## config.mk

```make
export PLATFORM = ihp-sg13g2
export DESIGN_NAME = fetch_unit_flat
export DESIGN_NICKNAME = d
export VERILOG_FILES = /design/src/rtl/fetch_unit_if.sv /design/src/rtl/fetch_unit.sv /design/src/flat_wrapper.sv
export SDC_FILE = /design/constraint.sdc
export NUM_CORES = 1
export LEC_CHECK = 0
export ABC_AREA = 1
export ABC_CLOCK_PERIOD_IN_PS = 2100
export BUFFER_PORTS_ARGS = -buffer_cell sg13g2_buf_2
export CAP_MARGIN = 15
export CORE_UTILIZATION = 45
export DETAILED_ROUTE_END_ITERATION = 8
export GPL_TIMING_DRIVEN = 0
export PLACE_DENSITY = 0.71
export SLEW_MARGIN = 20
export SYNTH_ARGS = -nofsm -noshare
export SYNTH_HDL_FRONTEND = slang
export SYNTH_SLANG_ARGS = --single-unit
```

## constraint.sdc

```tcl
create_clock -name clk -period 2.1 [get_ports clk]
set_input_delay 0.42 -clock clk [delete_from_list [all_inputs] [get_ports clk]]
set_output_delay 0.42 -clock clk [all_outputs]
set_load 0.02 [all_outputs]
```

## src/rtl/fetch_unit_if.sv

```systemverilog
// Fetch-unit bundle: redirect input, instruction-memory port, decode-side
// instruction stream and buffer occupancy.
interface fetch_unit_if #(
  parameter int DATA_WIDTH = 32,
  parameter int DEPTH      = 4
);
  localparam int CNT_W = $clog2(DEPTH + 1);

  logic                  redirect_valid;
  logic [DATA_WIDTH-1:0] redirect_pc;
  logic                  imem_req;
  logic [DATA_WIDTH-1:0] imem_addr;
  logic [DATA_WIDTH-1:0] imem_rdata;
  logic                  instr_valid;
  logic [DATA_WIDTH-1:0] instr;
  logic [DATA_WIDTH-1:0] instr_pc;
  logic                  instr_ready;
  logic [CNT_W-1:0]      buf_count;

  // Fetch-unit side.
  modport master (
    input  redirect_valid, redirect_pc, imem_rdata, instr_ready,
    output imem_req, imem_addr, instr_valid, instr, instr_pc, buf_count
  );

  // Execute / memory / decode side.
  modport slave (
    output redirect_valid, redirect_pc, imem_rdata, instr_ready,
    input  imem_req, imem_addr, instr_valid, instr, instr_pc, buf_count
  );
endinterface

```

## src/rtl/fetch_unit.sv

```systemverilog
// Instruction fetch unit: issues sequential fixed-latency memory reads, buffers
// {pc, instr} pairs in a circular buffer, and restarts fetch on redirect.
module fetch_unit #(
  parameter int                    DATA_WIDTH = 32,
  parameter int                    DEPTH      = 4,
  parameter logic [DATA_WIDTH-1:0] RESET_PC   = '0
) (
  input  logic      clk,
  input  logic      rst,
  fetch_unit_if.master bus
);
  localparam int CNT_W = $clog2(DEPTH + 1);
  localparam int PTR_W = $clog2(DEPTH);

  typedef struct packed {
    logic [DATA_WIDTH-1:0] pc;
    logic [DATA_WIDTH-1:0] instr;
  } entry_t;

  logic [DATA_WIDTH-1:0] r_fetch_pc;
  logic [DATA_WIDTH-1:0] r_inflight_pc;
  logic                  r_inflight;
  logic [CNT_W-1:0]      r_count;
  logic [PTR_W-1:0]      r_rd_ptr;
  logic [PTR_W-1:0]      r_wr_ptr;
  entry_t                r_mem [DEPTH];

  logic [CNT_W:0]        w_occupancy;
  logic                  w_req;
  logic                  w_valid;
  logic                  w_push;
  logic                  w_pop;
  logic [DATA_WIDTH-1:0] w_target;

  function automatic logic [PTR_W-1:0] ptr_inc(input logic [PTR_W-1:0] p);
    return (p == PTR_W'(DEPTH - 1)) ? '0 : p + PTR_W'(1);
  endfunction

  // Buffered entries plus the one in flight must fit, so a returning
  // response always has a free slot.
  assign w_occupancy = {1'b0, r_count} + {{CNT_W{1'b0}}, r_inflight};
  assign w_req       = rst && !bus.redirect_valid &&
                       (w_occupancy < (CNT_W + 1)'(DEPTH));
  assign w_valid     = (r_count != '0) && !bus.redirect_valid;
  assign w_push      = r_inflight && !bus.redirect_valid;
  assign w_pop       = w_valid && bus.instr_ready;
  assign w_target    = bus.redirect_pc & ~DATA_WIDTH'(3);

  // NOTE: sequential state uses non-blocking assignments so every register
  // samples the pre-edge values of its neighbours.
  always_ff @(posedge clk or negedge rst) begin
    if (!rst) begin
      r_fetch_pc    <= RESET_PC;
      r_inflight_pc <= RESET_PC;
      r_inflight    <= 1'b0;
      r_count       <= '0;
      r_rd_ptr      <= '0;
      r_wr_ptr      <= '0;
    end else if (bus.redirect_valid) begin
      r_fetch_pc <= w_target;
      r_inflight <= 1'b0;
      r_count    <= '0;
      r_rd_ptr   <= '0;
      r_wr_ptr   <= '0;
    end else begin
      r_inflight <= w_req;
      if (w_req) begin
        r_fetch_pc    <= r_fetch_pc + DATA_WIDTH'(4);
        r_inflight_pc <= r_fetch_pc;
      end
      if (w_push) r_wr_ptr <= ptr_inc(r_wr_ptr);
      if (w_pop)  r_rd_ptr <= ptr_inc(r_rd_ptr);
      // NOTE: the empty default keeps the count on push+pop without
      // needing a separate hold branch.
      case ({w_push, w_pop})
        2'b10:   r_count <= r_count + CNT_W'(1);
        2'b01:   r_count <= r_count - CNT_W'(1);
        default: ;
      endcase
    end
  end

  // NOTE: buffer storage is not reset; an entry is only observed after a
  // push has written it, and r_count guards every read.
  always_ff @(posedge clk) begin
    if (w_push) r_mem[r_wr_ptr] <= '{pc: r_inflight_pc, instr: bus.imem_rdata};
  end

  assign bus.imem_req    = w_req;
  assign bus.imem_addr   = r_fetch_pc;
  assign bus.instr_valid = w_valid;
  assign bus.instr       = r_mem[r_rd_ptr].instr;
  assign bus.instr_pc    = r_mem[r_rd_ptr].pc;
  assign bus.buf_count   = r_count;

  a_no_overflow: assert property (@(posedge clk) disable iff (!rst)
    !(w_push && !w_pop && (r_count == CNT_W'(DEPTH))));
  a_no_underflow: assert property (@(posedge clk) disable iff (!rst)
    !(w_pop && !w_push && (r_count == '0)));

endmodule

```

## src/flat_wrapper.sv

```systemverilog
// flat-port wrapper written by rule: the top's interface ports become plain ports
module fetch_unit_flat 
#(
  parameter int                    DATA_WIDTH = 32,
  parameter int                    DEPTH      = 4,
  parameter logic [DATA_WIDTH-1:0] RESET_PC   = '0
)
  (clk, rst, bus_redirect_valid, bus_redirect_pc, bus_imem_rdata, bus_instr_ready, bus_imem_req, bus_imem_addr, bus_instr_valid, bus_instr, bus_instr_pc, bus_buf_count);
  fetch_unit_if #(.DATA_WIDTH(DATA_WIDTH), .DEPTH(DEPTH)) bus_i ();
  input  logic clk;
  input  logic rst;
  input wire logic [$bits(bus_i.redirect_valid)-1:0] bus_redirect_valid;
  input wire logic [$bits(bus_i.redirect_pc)-1:0] bus_redirect_pc;
  input wire logic [$bits(bus_i.imem_rdata)-1:0] bus_imem_rdata;
  input wire logic [$bits(bus_i.instr_ready)-1:0] bus_instr_ready;
  output wire logic [$bits(bus_i.imem_req)-1:0] bus_imem_req;
  output wire logic [$bits(bus_i.imem_addr)-1:0] bus_imem_addr;
  output wire logic [$bits(bus_i.instr_valid)-1:0] bus_instr_valid;
  output wire logic [$bits(bus_i.instr)-1:0] bus_instr;
  output wire logic [$bits(bus_i.instr_pc)-1:0] bus_instr_pc;
  output wire logic [$bits(bus_i.buf_count)-1:0] bus_buf_count;
  assign bus_i.redirect_valid = bus_redirect_valid;
  assign bus_i.redirect_pc = bus_redirect_pc;
  assign bus_i.imem_rdata = bus_imem_rdata;
  assign bus_i.instr_ready = bus_instr_ready;
  assign bus_imem_req = bus_i.imem_req;
  assign bus_imem_addr = bus_i.imem_addr;
  assign bus_instr_valid = bus_i.instr_valid;
  assign bus_instr = bus_i.instr;
  assign bus_instr_pc = bus_i.instr_pc;
  assign bus_buf_count = bus_i.buf_count;
  fetch_unit #(.DATA_WIDTH(DATA_WIDTH), .DEPTH(DEPTH), .RESET_PC(RESET_PC)) u_core (.clk(clk), .rst(rst), .bus(bus_i));
endmodule
```

==> results of run 1 <==
## sequential cells by signal (all words and copies together), names as in the netlist
name,flops
u_core.r_mem,248
u_core.bus.imem_addr,30
u_core.r_inflight_pc,30
u_core.bus.buf_count,3
u_core.r_rd_ptr,2
u_core.r_wr_ptr,2
u_core.r_inflight,1
## cell type report
class                   instances  area (um2)
multi-input cells            1036        8870
clock buffers                  49        2030
plain buffers                 116         871
tie cells                     252        1830
repair buffers                311        2720
fillers                      3010       23600
clock inverters                 1        10.9
inverters                     104         584
flip-flops and latches        316       15500
## report_power, final
part | internal, mW | total [mW] | switching [mW]
Clock | 3.08 | 4.81 | 1.73
Sequential | 10.1 | 10.6 | 0.512
Combinational | 1.31 | 3.73 | 2.42
## worst paths after layout
path | startpoint | end | slack, ps | depth (start not counted)
worst max-delay path | u_core.bus.imem_addr[2] | u_core.bus.imem_addr[29] | 20 | 15
worst min-delay path | u_core.r_mem[0][27] | u_core.r_mem[0][27] | 290 | 2
worst max register to register | u_core.bus.imem_addr[2] | u_core.bus.imem_addr[29] | 20 | 15
worst min register to register | u_core.r_mem[0][27] | u_core.r_mem[0][27] | 290 | 2
max in group asynchronous | rst | u_core.r_inflight_pc[4] | 950 | 4
min in group asynchronous | rst | u_core.r_rd_ptr[1] | 360 | 1
## layer usage
layer	GRT usage	part of all wire	wire (um)	vias up
Metal1	-	-	-	6509
Metal3	0.174	0.45	28200	415
Metal4	0.00334	0.042	2600	7
Metal5	0	0.00081	50	-
Metal2	0.255	0.50	31200	5960
## cells in the mapped netlist
master	count
inv_1	103
nand4_1	5
inv_2	1
a21oi_1	140
buf_1	118
dfrbpq_1	316
xor2_1	1
nand2_2	1
nor2_1	20
mux2_1	1
o21ai_1	295
and2_1	3
nand3_1	21
nand2_1	435
nor2b_1	2
xnor2_1	10
nor3_1	3
a22oi_1	89
a21o_1	2
nand2b_1	2
nor3_2	5
tielo	1
and3_1	1
tiehi	1
## logic make-up after synthesis
logic type,Yosys count,synth area share
XOR/XNOR,11,0.00619
other,2,0.000563
flip-flops,316,0.601
AO/OA/AOI/OAI,526,0.192
buffers and inverters,222,0.0553
AND/OR/NAND/NOR,498,0.145
multiplexers,1,0.000704
## timing repair
action	in CTS	in global routing
pin swaps	14	12
hold buffers	0	0
resized for setup	49	13
endpoints found under the setup margin	85	85
setup buffers	42	2
## through the flow
step	setup slack, ps	instances	hold slack (ps)
floorplan	-242	1826	268
global placement	-712	1987	277
detailed placement	-640	2107	281
CTS	-129	2195	288
global route	-160	2185	283
finish	24.0	2185	286
## worst register-to-register path: cells and delay by family (launching register included)
| kind | cells | stage delay (ps) |
|---|---|---|
| flip-flops | 1 | 190 |
| AND/OR/NAND/NOR | 15 | 1770 |
==> flow_summary.yaml, run 1 <==
status:
  status: "completed"
logic_synthesis:
  avgSynthCellArea_um2: 16.4
  syn_inst: 1576
  synth_area_leader_cell: "dfrbpq_1"
  yosys_register_bits: 316
  synth_area_mm2: 0.0258
  synth_top_area_frac: 0.601
  synthTopCellsByArea: "dfrbpq_1, nand2_1, o21ai_1"
  ys_seq_area_frac: 0.601
  yosysWarnings: 1
  ys_types: 24
sta:
  min_period_ps: 2080
  setup_viol: 0
  slew_headroom: 0.881
  finalMaxSlewViolations: 0
  tns_ps: 0
  period_share: 0.989
  drv_fanout: 0
  rsz0062_at_grt: "true"
  worstMarginPinSlew_ps: 299
  fin_skew_ps: 6.41
  fmax_ghz: 0.482
  finalHoldViolCount: 0
routing:
  antenna_left: 0
  drcViolationCount: 0
  detail_route.wl_per_cell_um: 28.4
  dr.pass1.iters: 4
  via_per_inst: 5.90
  drt_iter0_markers: 742
  wl_um: 62000
  vias: 12900
clock_network:
  clk_pin_slew_ps: 30
  cts.sinks: 316
  cts_max_level: 3
  cts.path.max_buffers: 3
  cts-root-buf: "buf_8"
  clkLatencyLatePin_ps: 310
  cts_tree: "built"
  cts_buffers: 49
flow_run:
  max-cap-violations: 0
layout:
  layout.nets: 2254
  final_cell_mix: "nand2_1, dfrbpq_1, o21ai_1, tiehi, buf_1"
  final_layout_size_suffix_gt1_frac: 0.119
  fin_util: 0.578
  final_cell_area_mm2: 0.0324
  final_common_cell: "nand2_1"
  diodes: 0
  syn2layout_area_growth_pct: 25.7
floorplan:
  die_w_um: 274
  rows: 62
  initial_utilization: 0.460
  ioPinCount: 169
  dieArea_mm2: 0.0753
  core_mm2: 0.0560
  fp.dieH_um: 274
  nWellTaps: 0
pwr:
  p_leak_nw: 1660
  finalPower_mw: 19.1
  irDropWorstVdd_mv: 8.96
  power_density_mw_per_mm2: 591
global_routing:
  grt_usage: 0.106
  grt_first_pass_wirelength_um: 94400
  overflow: 0
  antenna_found_initial: 0
  grt_max_degree: 9
  grt_pass1_vias: 13400
critical_path:
  startpoint_type: "register"
  crit_top_cell: "nor3_2"
  cp_data_arrival_time_ps: 2260
  cp-end-kind: "register"
  crit_buf_inv: 0
  path_cells: "nand2_2, nor3_2, nand4_1, nor3_2, nand4_1, nor3_2, nand4_1, nor3_2, nand4_1, nor3_2, nand3_1, nand2b_1, nand2_1, nand2_2, nand2_1"
  crit_family: "simple AND/OR/NAND/NOR gates"
  path_max_fanout: 4
  required_ps: 2290
  criticalPathCategory: "register to register"
  crit_path_max_incr_delay_ps: 190
  crit_path_top_delay_cell: "dfrbpq_2"
place:
  place_congestion: 0.538
  place_hpwl_um: 47100
  detailed_place.area_mm2: 0.0299
  io_buffers: 161
worst_hold_path:
  hp-class: "register to register"
(Power assumes the default switching activity.)
==> run 2, diff against run 1 <==
- ABC_AREA: 1 -> 0
- PLACE_DENSITY: 0.71 -> 0.7
==> run 2 against run 1 <==
Net effect:
- worst hold slack got worse by 8.3 ps
- power down 9.6%
- wire length is 19% lower
- global-route usage down 2.2 points
- first-iteration DRC count is 57% lower
- critical path type is now primary input to primary output
- largest power group unchanged
==> flow_summary.yaml, run 2 <==
clock_network:
  cts_tree: "built"
  clkLatencyLatePin_ps: 310
  cts_max_level: 3
  cts-root-buf: "buf_8"
  cts.sinks: 316
  cts_buffers: 49
  clk_pin_slew_ps: 30
  cts.path.max_buffers: 3
  ctsHoldBuffers: 0
layout:
  layout.nets: 1605
  syn2layout_area_growth_pct: 22.3
  top_register: "u_core.r_mem"
  final_common_cell: "dfrbpq_1"
  largest_reg_flops: 248
  final_layout_size_suffix_gt1_frac: 0.200
  final_cell_area_mm2: 0.0327
  fin_util: 0.555
  diodes: 0
  final_cell_mix: "dfrbpq_1, mux2_1, tiehi, buf_2, buf_1"
  final_cells: 1536
sta:
  setup_viol: 0
  finalMaxSlewViolations: 0
  fmax_ghz: 0.501
  drv_fanout: 0
  worstMarginPinSlew_ps: 316
  slew_headroom: 0.874
  rsz0062_at_grt: "false"
  period_share: 0.951
  fin_skew_ps: 10.2
  min_period_ps: 2000
  finalHoldViolCount: 0
  layout_setup_ws_ps: 103
place:
  place_ws_ps: -843
  place_hpwl_um: 37600
  dp.cells: 1487
  io_buffers: 161
  detailed_place.area_mm2: 0.0305
  place_congestion: 0.521
routing:
  vias: 9130
  wl_um: 50100
  drt_iter0_markers: 320
  antenna_left: 0
  wl_metal4_um: 1340
  detail_route.wl_per_cell_um: 32.6
  dr.pass1.iters: 4
  wl_metal3_um: 23100
  drcViolationCount: 0
  metal2_length_um: 25600
  via_per_inst: 5.94
pwr:
  p_comb_frac: 0.135
  p_sw_mw: 3.22
  p_int_mw: 14.1
  p_leak_nw: 1890
  clkPwrFrac: 0.279
  switching_share: 0.186
  p_seq_frac: 0.587
  irDropWorstVdd_mv: 4.35
  power_density_mw_per_mm2: 529
logic_synthesis:
  synth_top_area_frac: 0.579
  ys_types: 37
  yosys_register_bits: 316
  yosys.cell_count.top_type: "dfrbpq_1"
  synth_area_mm2: 0.0267
  synth_area_leader_cell: "dfrbpq_1"
  synthTopCellsByArea: "dfrbpq_1, mux2_1, mux4_1"
  yosysWarnings: 1
  syn_inst: 1006
  avgSynthCellArea_um2: 26.6
  ys.flop_type: "dfrbpq_1"
  ys_seq_area_frac: 0.579
  synth_commonest_cells: "dfrbpq_1, mux2_1, mux4_1"
critical_path:
  r2r_setup_slack_ps: 430
  startpoint_type: "primary input"
  cp_data_arrival_time_ps: 1580
  cp-end-kind: "primary output"
  criticalPathCategory: "primary input to primary output"
  path_cells: "buf_2, buf_4, buf_4, nor2b_2, buf_8, buf_2, nand2_2, nor2_2, buf_8, buf_8, buf_2"
  crit_path_max_incr_delay_ps: 130
  crit_path_top_delay_cell: "buf_4"
  path_max_fanout: 8
  required_ps: 1680
floorplan:
  fp.dieH_um: 279
  initial_utilization: 0.454
  nWellTaps: 0
  dieArea_mm2: 0.0777
  die_w_um: 279
  core_mm2: 0.0589
  rows: 64
  ioPinCount: 169
global_routing:
  grt_first_pass_wirelength_um: 75600
  grt_pass1_vias: 10200
  antenna_found_initial: 0
  overflow: 0
  grt_max_degree: 9
  grt_usage: 0.0842
flow_run:
  max-cap-violations: 0
worst_hold_path:
  hp-class: "primary input to register"
status:
  status: "completed"
## run 2: cell types whose count changed after synthesis, sizes merged, moves of 76 or more
cell / delta
nand2: -407
a21oi: -133
a22oi: -76
mux2: +278
inv: -90
o21ai: -265
## run 2: cell families after synthesis
group,Yosys count,synth area share
muxes,341,0.278
DFF,316,0.579
and+or+nand+nor,178,0.0629
buffers and inverters,104,0.0540
AOI/OAI and AO/OA,52,0.0188
xor gates and xnor gates,13,0.00706
other,2,0.000543
## run 2: layout make-up
class,count,area (um2)
Fill cell,2901,26200
Multi-Input combinational cell,584,9810
Timing Repair Buffer,230,2100
Tie cell,252,1830
Inverter,14,76.2
Clock buffer,49,2030
Clock inverter,1,10.9
Buffer,90,1370
Sequential cell,316,15500
## run 2: layer usage
metal | vias to the layer above | track usage | part of all wire
Metal3 | 170 | 0.141 | 0.46
Metal1 | 4828 | - | -
Metal2 | 4130 | 0.198 | 0.51
Metal4 | 2 | 0.00344 | 0.027
Metal5 | - | 0 | 0.00066
## run 2: repair_timing
action	4_1_cts	5_1_grt
gates cloned	0	0
pin swaps	1	0
gates resized for setup	29	10
setup endpoints to repair	68	23
setup buffers	1	0
## run 2: path summary, 6_finish.rpt
check,startpoint,endpoint,depth (start not counted)
worst max-delay path,rst,bus_imem_req,11
worst min-delay path,bus_redirect_pc[7],u_core.bus.imem_addr[7],3
worst max register to register,u_core.r_inflight,u_core.r_mem[1][54],9
worst min register to register,u_core.r_mem[3][15],u_core.r_mem[3][15],1
max in group asynchronous,rst,u_core.r_inflight_pc[15],3
min in group asynchronous,rst,u_core.bus.buf_count[2],2
## run 2: power by group through the flow
| stage | combinational (mW) | clock [mW] | sequential (mW) |
|---|---|---|---|
| 2_1_floorplan | 1.59 | 0 | 10.1 |
| 6_report | 2.33 | 4.82 | 10.1 |
| 3_5_place_dp | 2.34 | 0 | 10.2 |
| 3_3_place_gp | 2.29 | 0 | 10.2 |
| 4_1_cts | 2.37 | 4.87 | 10.2 |
| 5_1_grt | 2.53 | 5.08 | 10.3 |
## run 2: critical path, delay by kind of cell
kind          cells  cell delay [ps]
buf+inv           8              840
simple gates      3              300
## run 2: per-stage QoR
step	hold WS (ps)	total power, mW	setup TNS [ps]
finish	278	17.3	0
global route	241	17.9	0
CTS	238	17.4	0
detailed placement	309	12.6	-21170
global placement	308	12.5	-7080
floorplan	299	11.7	0
==> run 3, diff against run 2 <==
- CELL_PAD_IN_SITES_DETAIL_PLACEMENT: not set -> 1
- CELL_PAD_IN_SITES_GLOBAL_PLACEMENT: not set -> 1
- PLACE_DENSITY: 0.7 -> 0.79
==> run 3 against run 2 <==
Net effect:
- sequential share of layout area barely moved
- wire length rose by 5.7%
- flip-flop and latch count unchanged
- critical path depth stayed put
- combinational power is 2% higher
- utilization about the same
- final cell count unchanged
- via count up 0.67%
- power is 0.26% higher
- non-clock buffer count unchanged
- register-to-register slack got worse by 60 ps
- maximum frequency grew 1.5%
==> flow_summary.yaml, run 3 (synthesis results as in run 2) <==
place:
  dp.cells: 1487
  detailed_place.area_mm2: 0.0305
  io_buffers: 161
  place_hpwl_um: 39700
  place_congestion: 0.540
  place_ws_ps: -998
critical_path:
  required_ps: 1680
  startpoint_type: "primary input"
  criticalPathCategory: "primary input to primary output"
  path_max_fanout: 8
  cp-end-kind: "primary output"
  cp_data_arrival_time_ps: 1550
pwr:
  p_int_mw: 14.1
  p_seq_frac: 0.586
  clkPwrFrac: 0.278
  p_comb_frac: 0.137
  p_leak_nw: 1750
  irDropWorstVdd_mv: 8.71
  switching_share: 0.188
  power_density_mw_per_mm2: 530
  p_sw_mw: 3.26
floorplan:
  die_w_um: 279
  initial_utilization: 0.454
  nWellTaps: 0
  dieArea_mm2: 0.0777
  ioPinCount: 169
  fp.dieH_um: 279
  rows: 64
  core_mm2: 0.0589
global_routing:
  grt_first_pass_wirelength_um: 79700
  grt_pass1_vias: 10500
  grt_usage: 0.0892
  grt_max_degree: 9
  overflow: 0
  antenna_found_initial: 0
layout:
  layout.nets: 1605
  final_cell_area_mm2: 0.0327
  fin_util: 0.556
  final_cells: 1536
  final_cell_mix: "dfrbpq_1, mux2_1, tiehi, buf_2, buf_1"
  final_layout_size_suffix_gt1_frac: 0.200
  final_common_cell: "dfrbpq_1"
  diodes: 0
  top_register: "u_core.r_mem"
  largest_reg_flops: 248
  syn2layout_area_growth_pct: 22.3
sta:
  worstMarginPinSlew_ps: 335
  fmax_ghz: 0.508
  rsz0062_at_grt: "false"
  finalMaxSlewViolations: 0
  layout_setup_ws_ps: 133
  setup_viol: 0
  fin_skew_ps: 7.23
  drv_fanout: 0
  period_share: 0.937
  slew_headroom: 0.866
  finalHoldViolCount: 0
  tns_ps: 0
  min_period_ps: 1970
status:
  status: "completed"
routing:
  wl_um: 53000
  drcViolationCount: 0
  via_per_inst: 5.98
  detail_route.wl_per_cell_um: 34.5
  vias: 9191
  antenna_left: 0
  dr.pass1.iters: 4
  drt_iter0_markers: 397
clock_network:
  cts.path.max_buffers: 3
  cts.sinks: 316
  clkLatencyLatePin_ps: 300
  cts_max_level: 3
  ctsHoldBuffers: 0
  cts_buffers: 49
  clk_pin_slew_ps: 20
  cts_tree: "built"
  cts-root-buf: "buf_8"
worst_hold_path:
  hp-class: "primary input to register"
flow_run:
  max-cap-violations: 0
==> run 3: worst max-delay path, stage by stage <==
cell	delay [ps]
buf_4	100
buf_8	90
buf_4	120
nor2b_2	140
buf_8	90
buf_2	110
nand2_2	80
nor2_2	100
buf_8	110
buf_8	90
buf_2	100
==> run 3: final timing paths <==
kind | slack, ps | depth (start not counted) | endpoint | from
max in group asynchronous | 1040 | 4 | u_core.r_inflight_pc[15] | rst
hold reg to reg | 320 | 1 | u_core.r_mem[3][34] | u_core.r_mem[3][34]
min in group asynchronous | 340 | 1 | u_core.r_rd_ptr[0] | rst
setup / recovery | 130 | 11 | bus_imem_req | rst
hold / removal | 280 | 3 | u_core.bus.imem_addr[2] | bus_redirect_pc[2]
setup reg to reg | 370 | 9 | u_core.r_mem[2][60] | u_core.r_inflight
==> run 3: metal layers <==
layer / routed length, um / global-route usage / vias to the layer above
Metal1: - / - / 4829
Metal2: 28400 / 0.214 / 4285
Metal3: 24200 / 0.148 / 77
Metal4: 452 / 0.000222 / 0
Metal5: 0 / 0 / -
==> run 3: timing repair <==
action	4_1_cts	5_1_grt
pin swaps	1	0
setup buffers	1	1
endpoints found under the setup margin	89	23
gates resized for setup	34	6
gates cloned	0	0
==> run 3: final cells by class <==
| cell class | count | area [um2] |
|---|---|---|
| fill | 3406 | 26200 |
| sequential | 316 | 15500 |
| buffer | 89 | 1360 |
| clock inverter | 1 | 10.9 |
| clock buffer | 49 | 2030 |
| tie | 252 | 1830 |
| timing repair buffer | 231 | 2110 |
| multi-input combinational | 584 | 9810 |
| inverter | 14 | 76.2 |
==> run 3: power groups by stage <==
| stage | registers (mW) | clock network, mW | logic (mW) |
|---|---|---|---|
| 2_1_floorplan | 10.1 | 0 | 1.59 |
| 3_3_place_gp | 10.2 | 0 | 2.29 |
| 3_5_place_dp | 10.2 | 0 | 2.37 |
| 4_1_cts | 10.2 | 4.88 | 2.41 |
| 5_1_grt | 10.3 | 5.09 | 2.57 |
| 6_report | 10.2 | 4.81 | 2.37 |
==> run 3: stage by stage <==
stage	hold WS [ps]	total power [mW]
2_1_floorplan	299	11.7
3_3_place_gp	308	12.5
3_5_place_dp	309	12.6
4_1_cts	249	17.5
5_1_grt	244	17.9
6_report	280	17.3
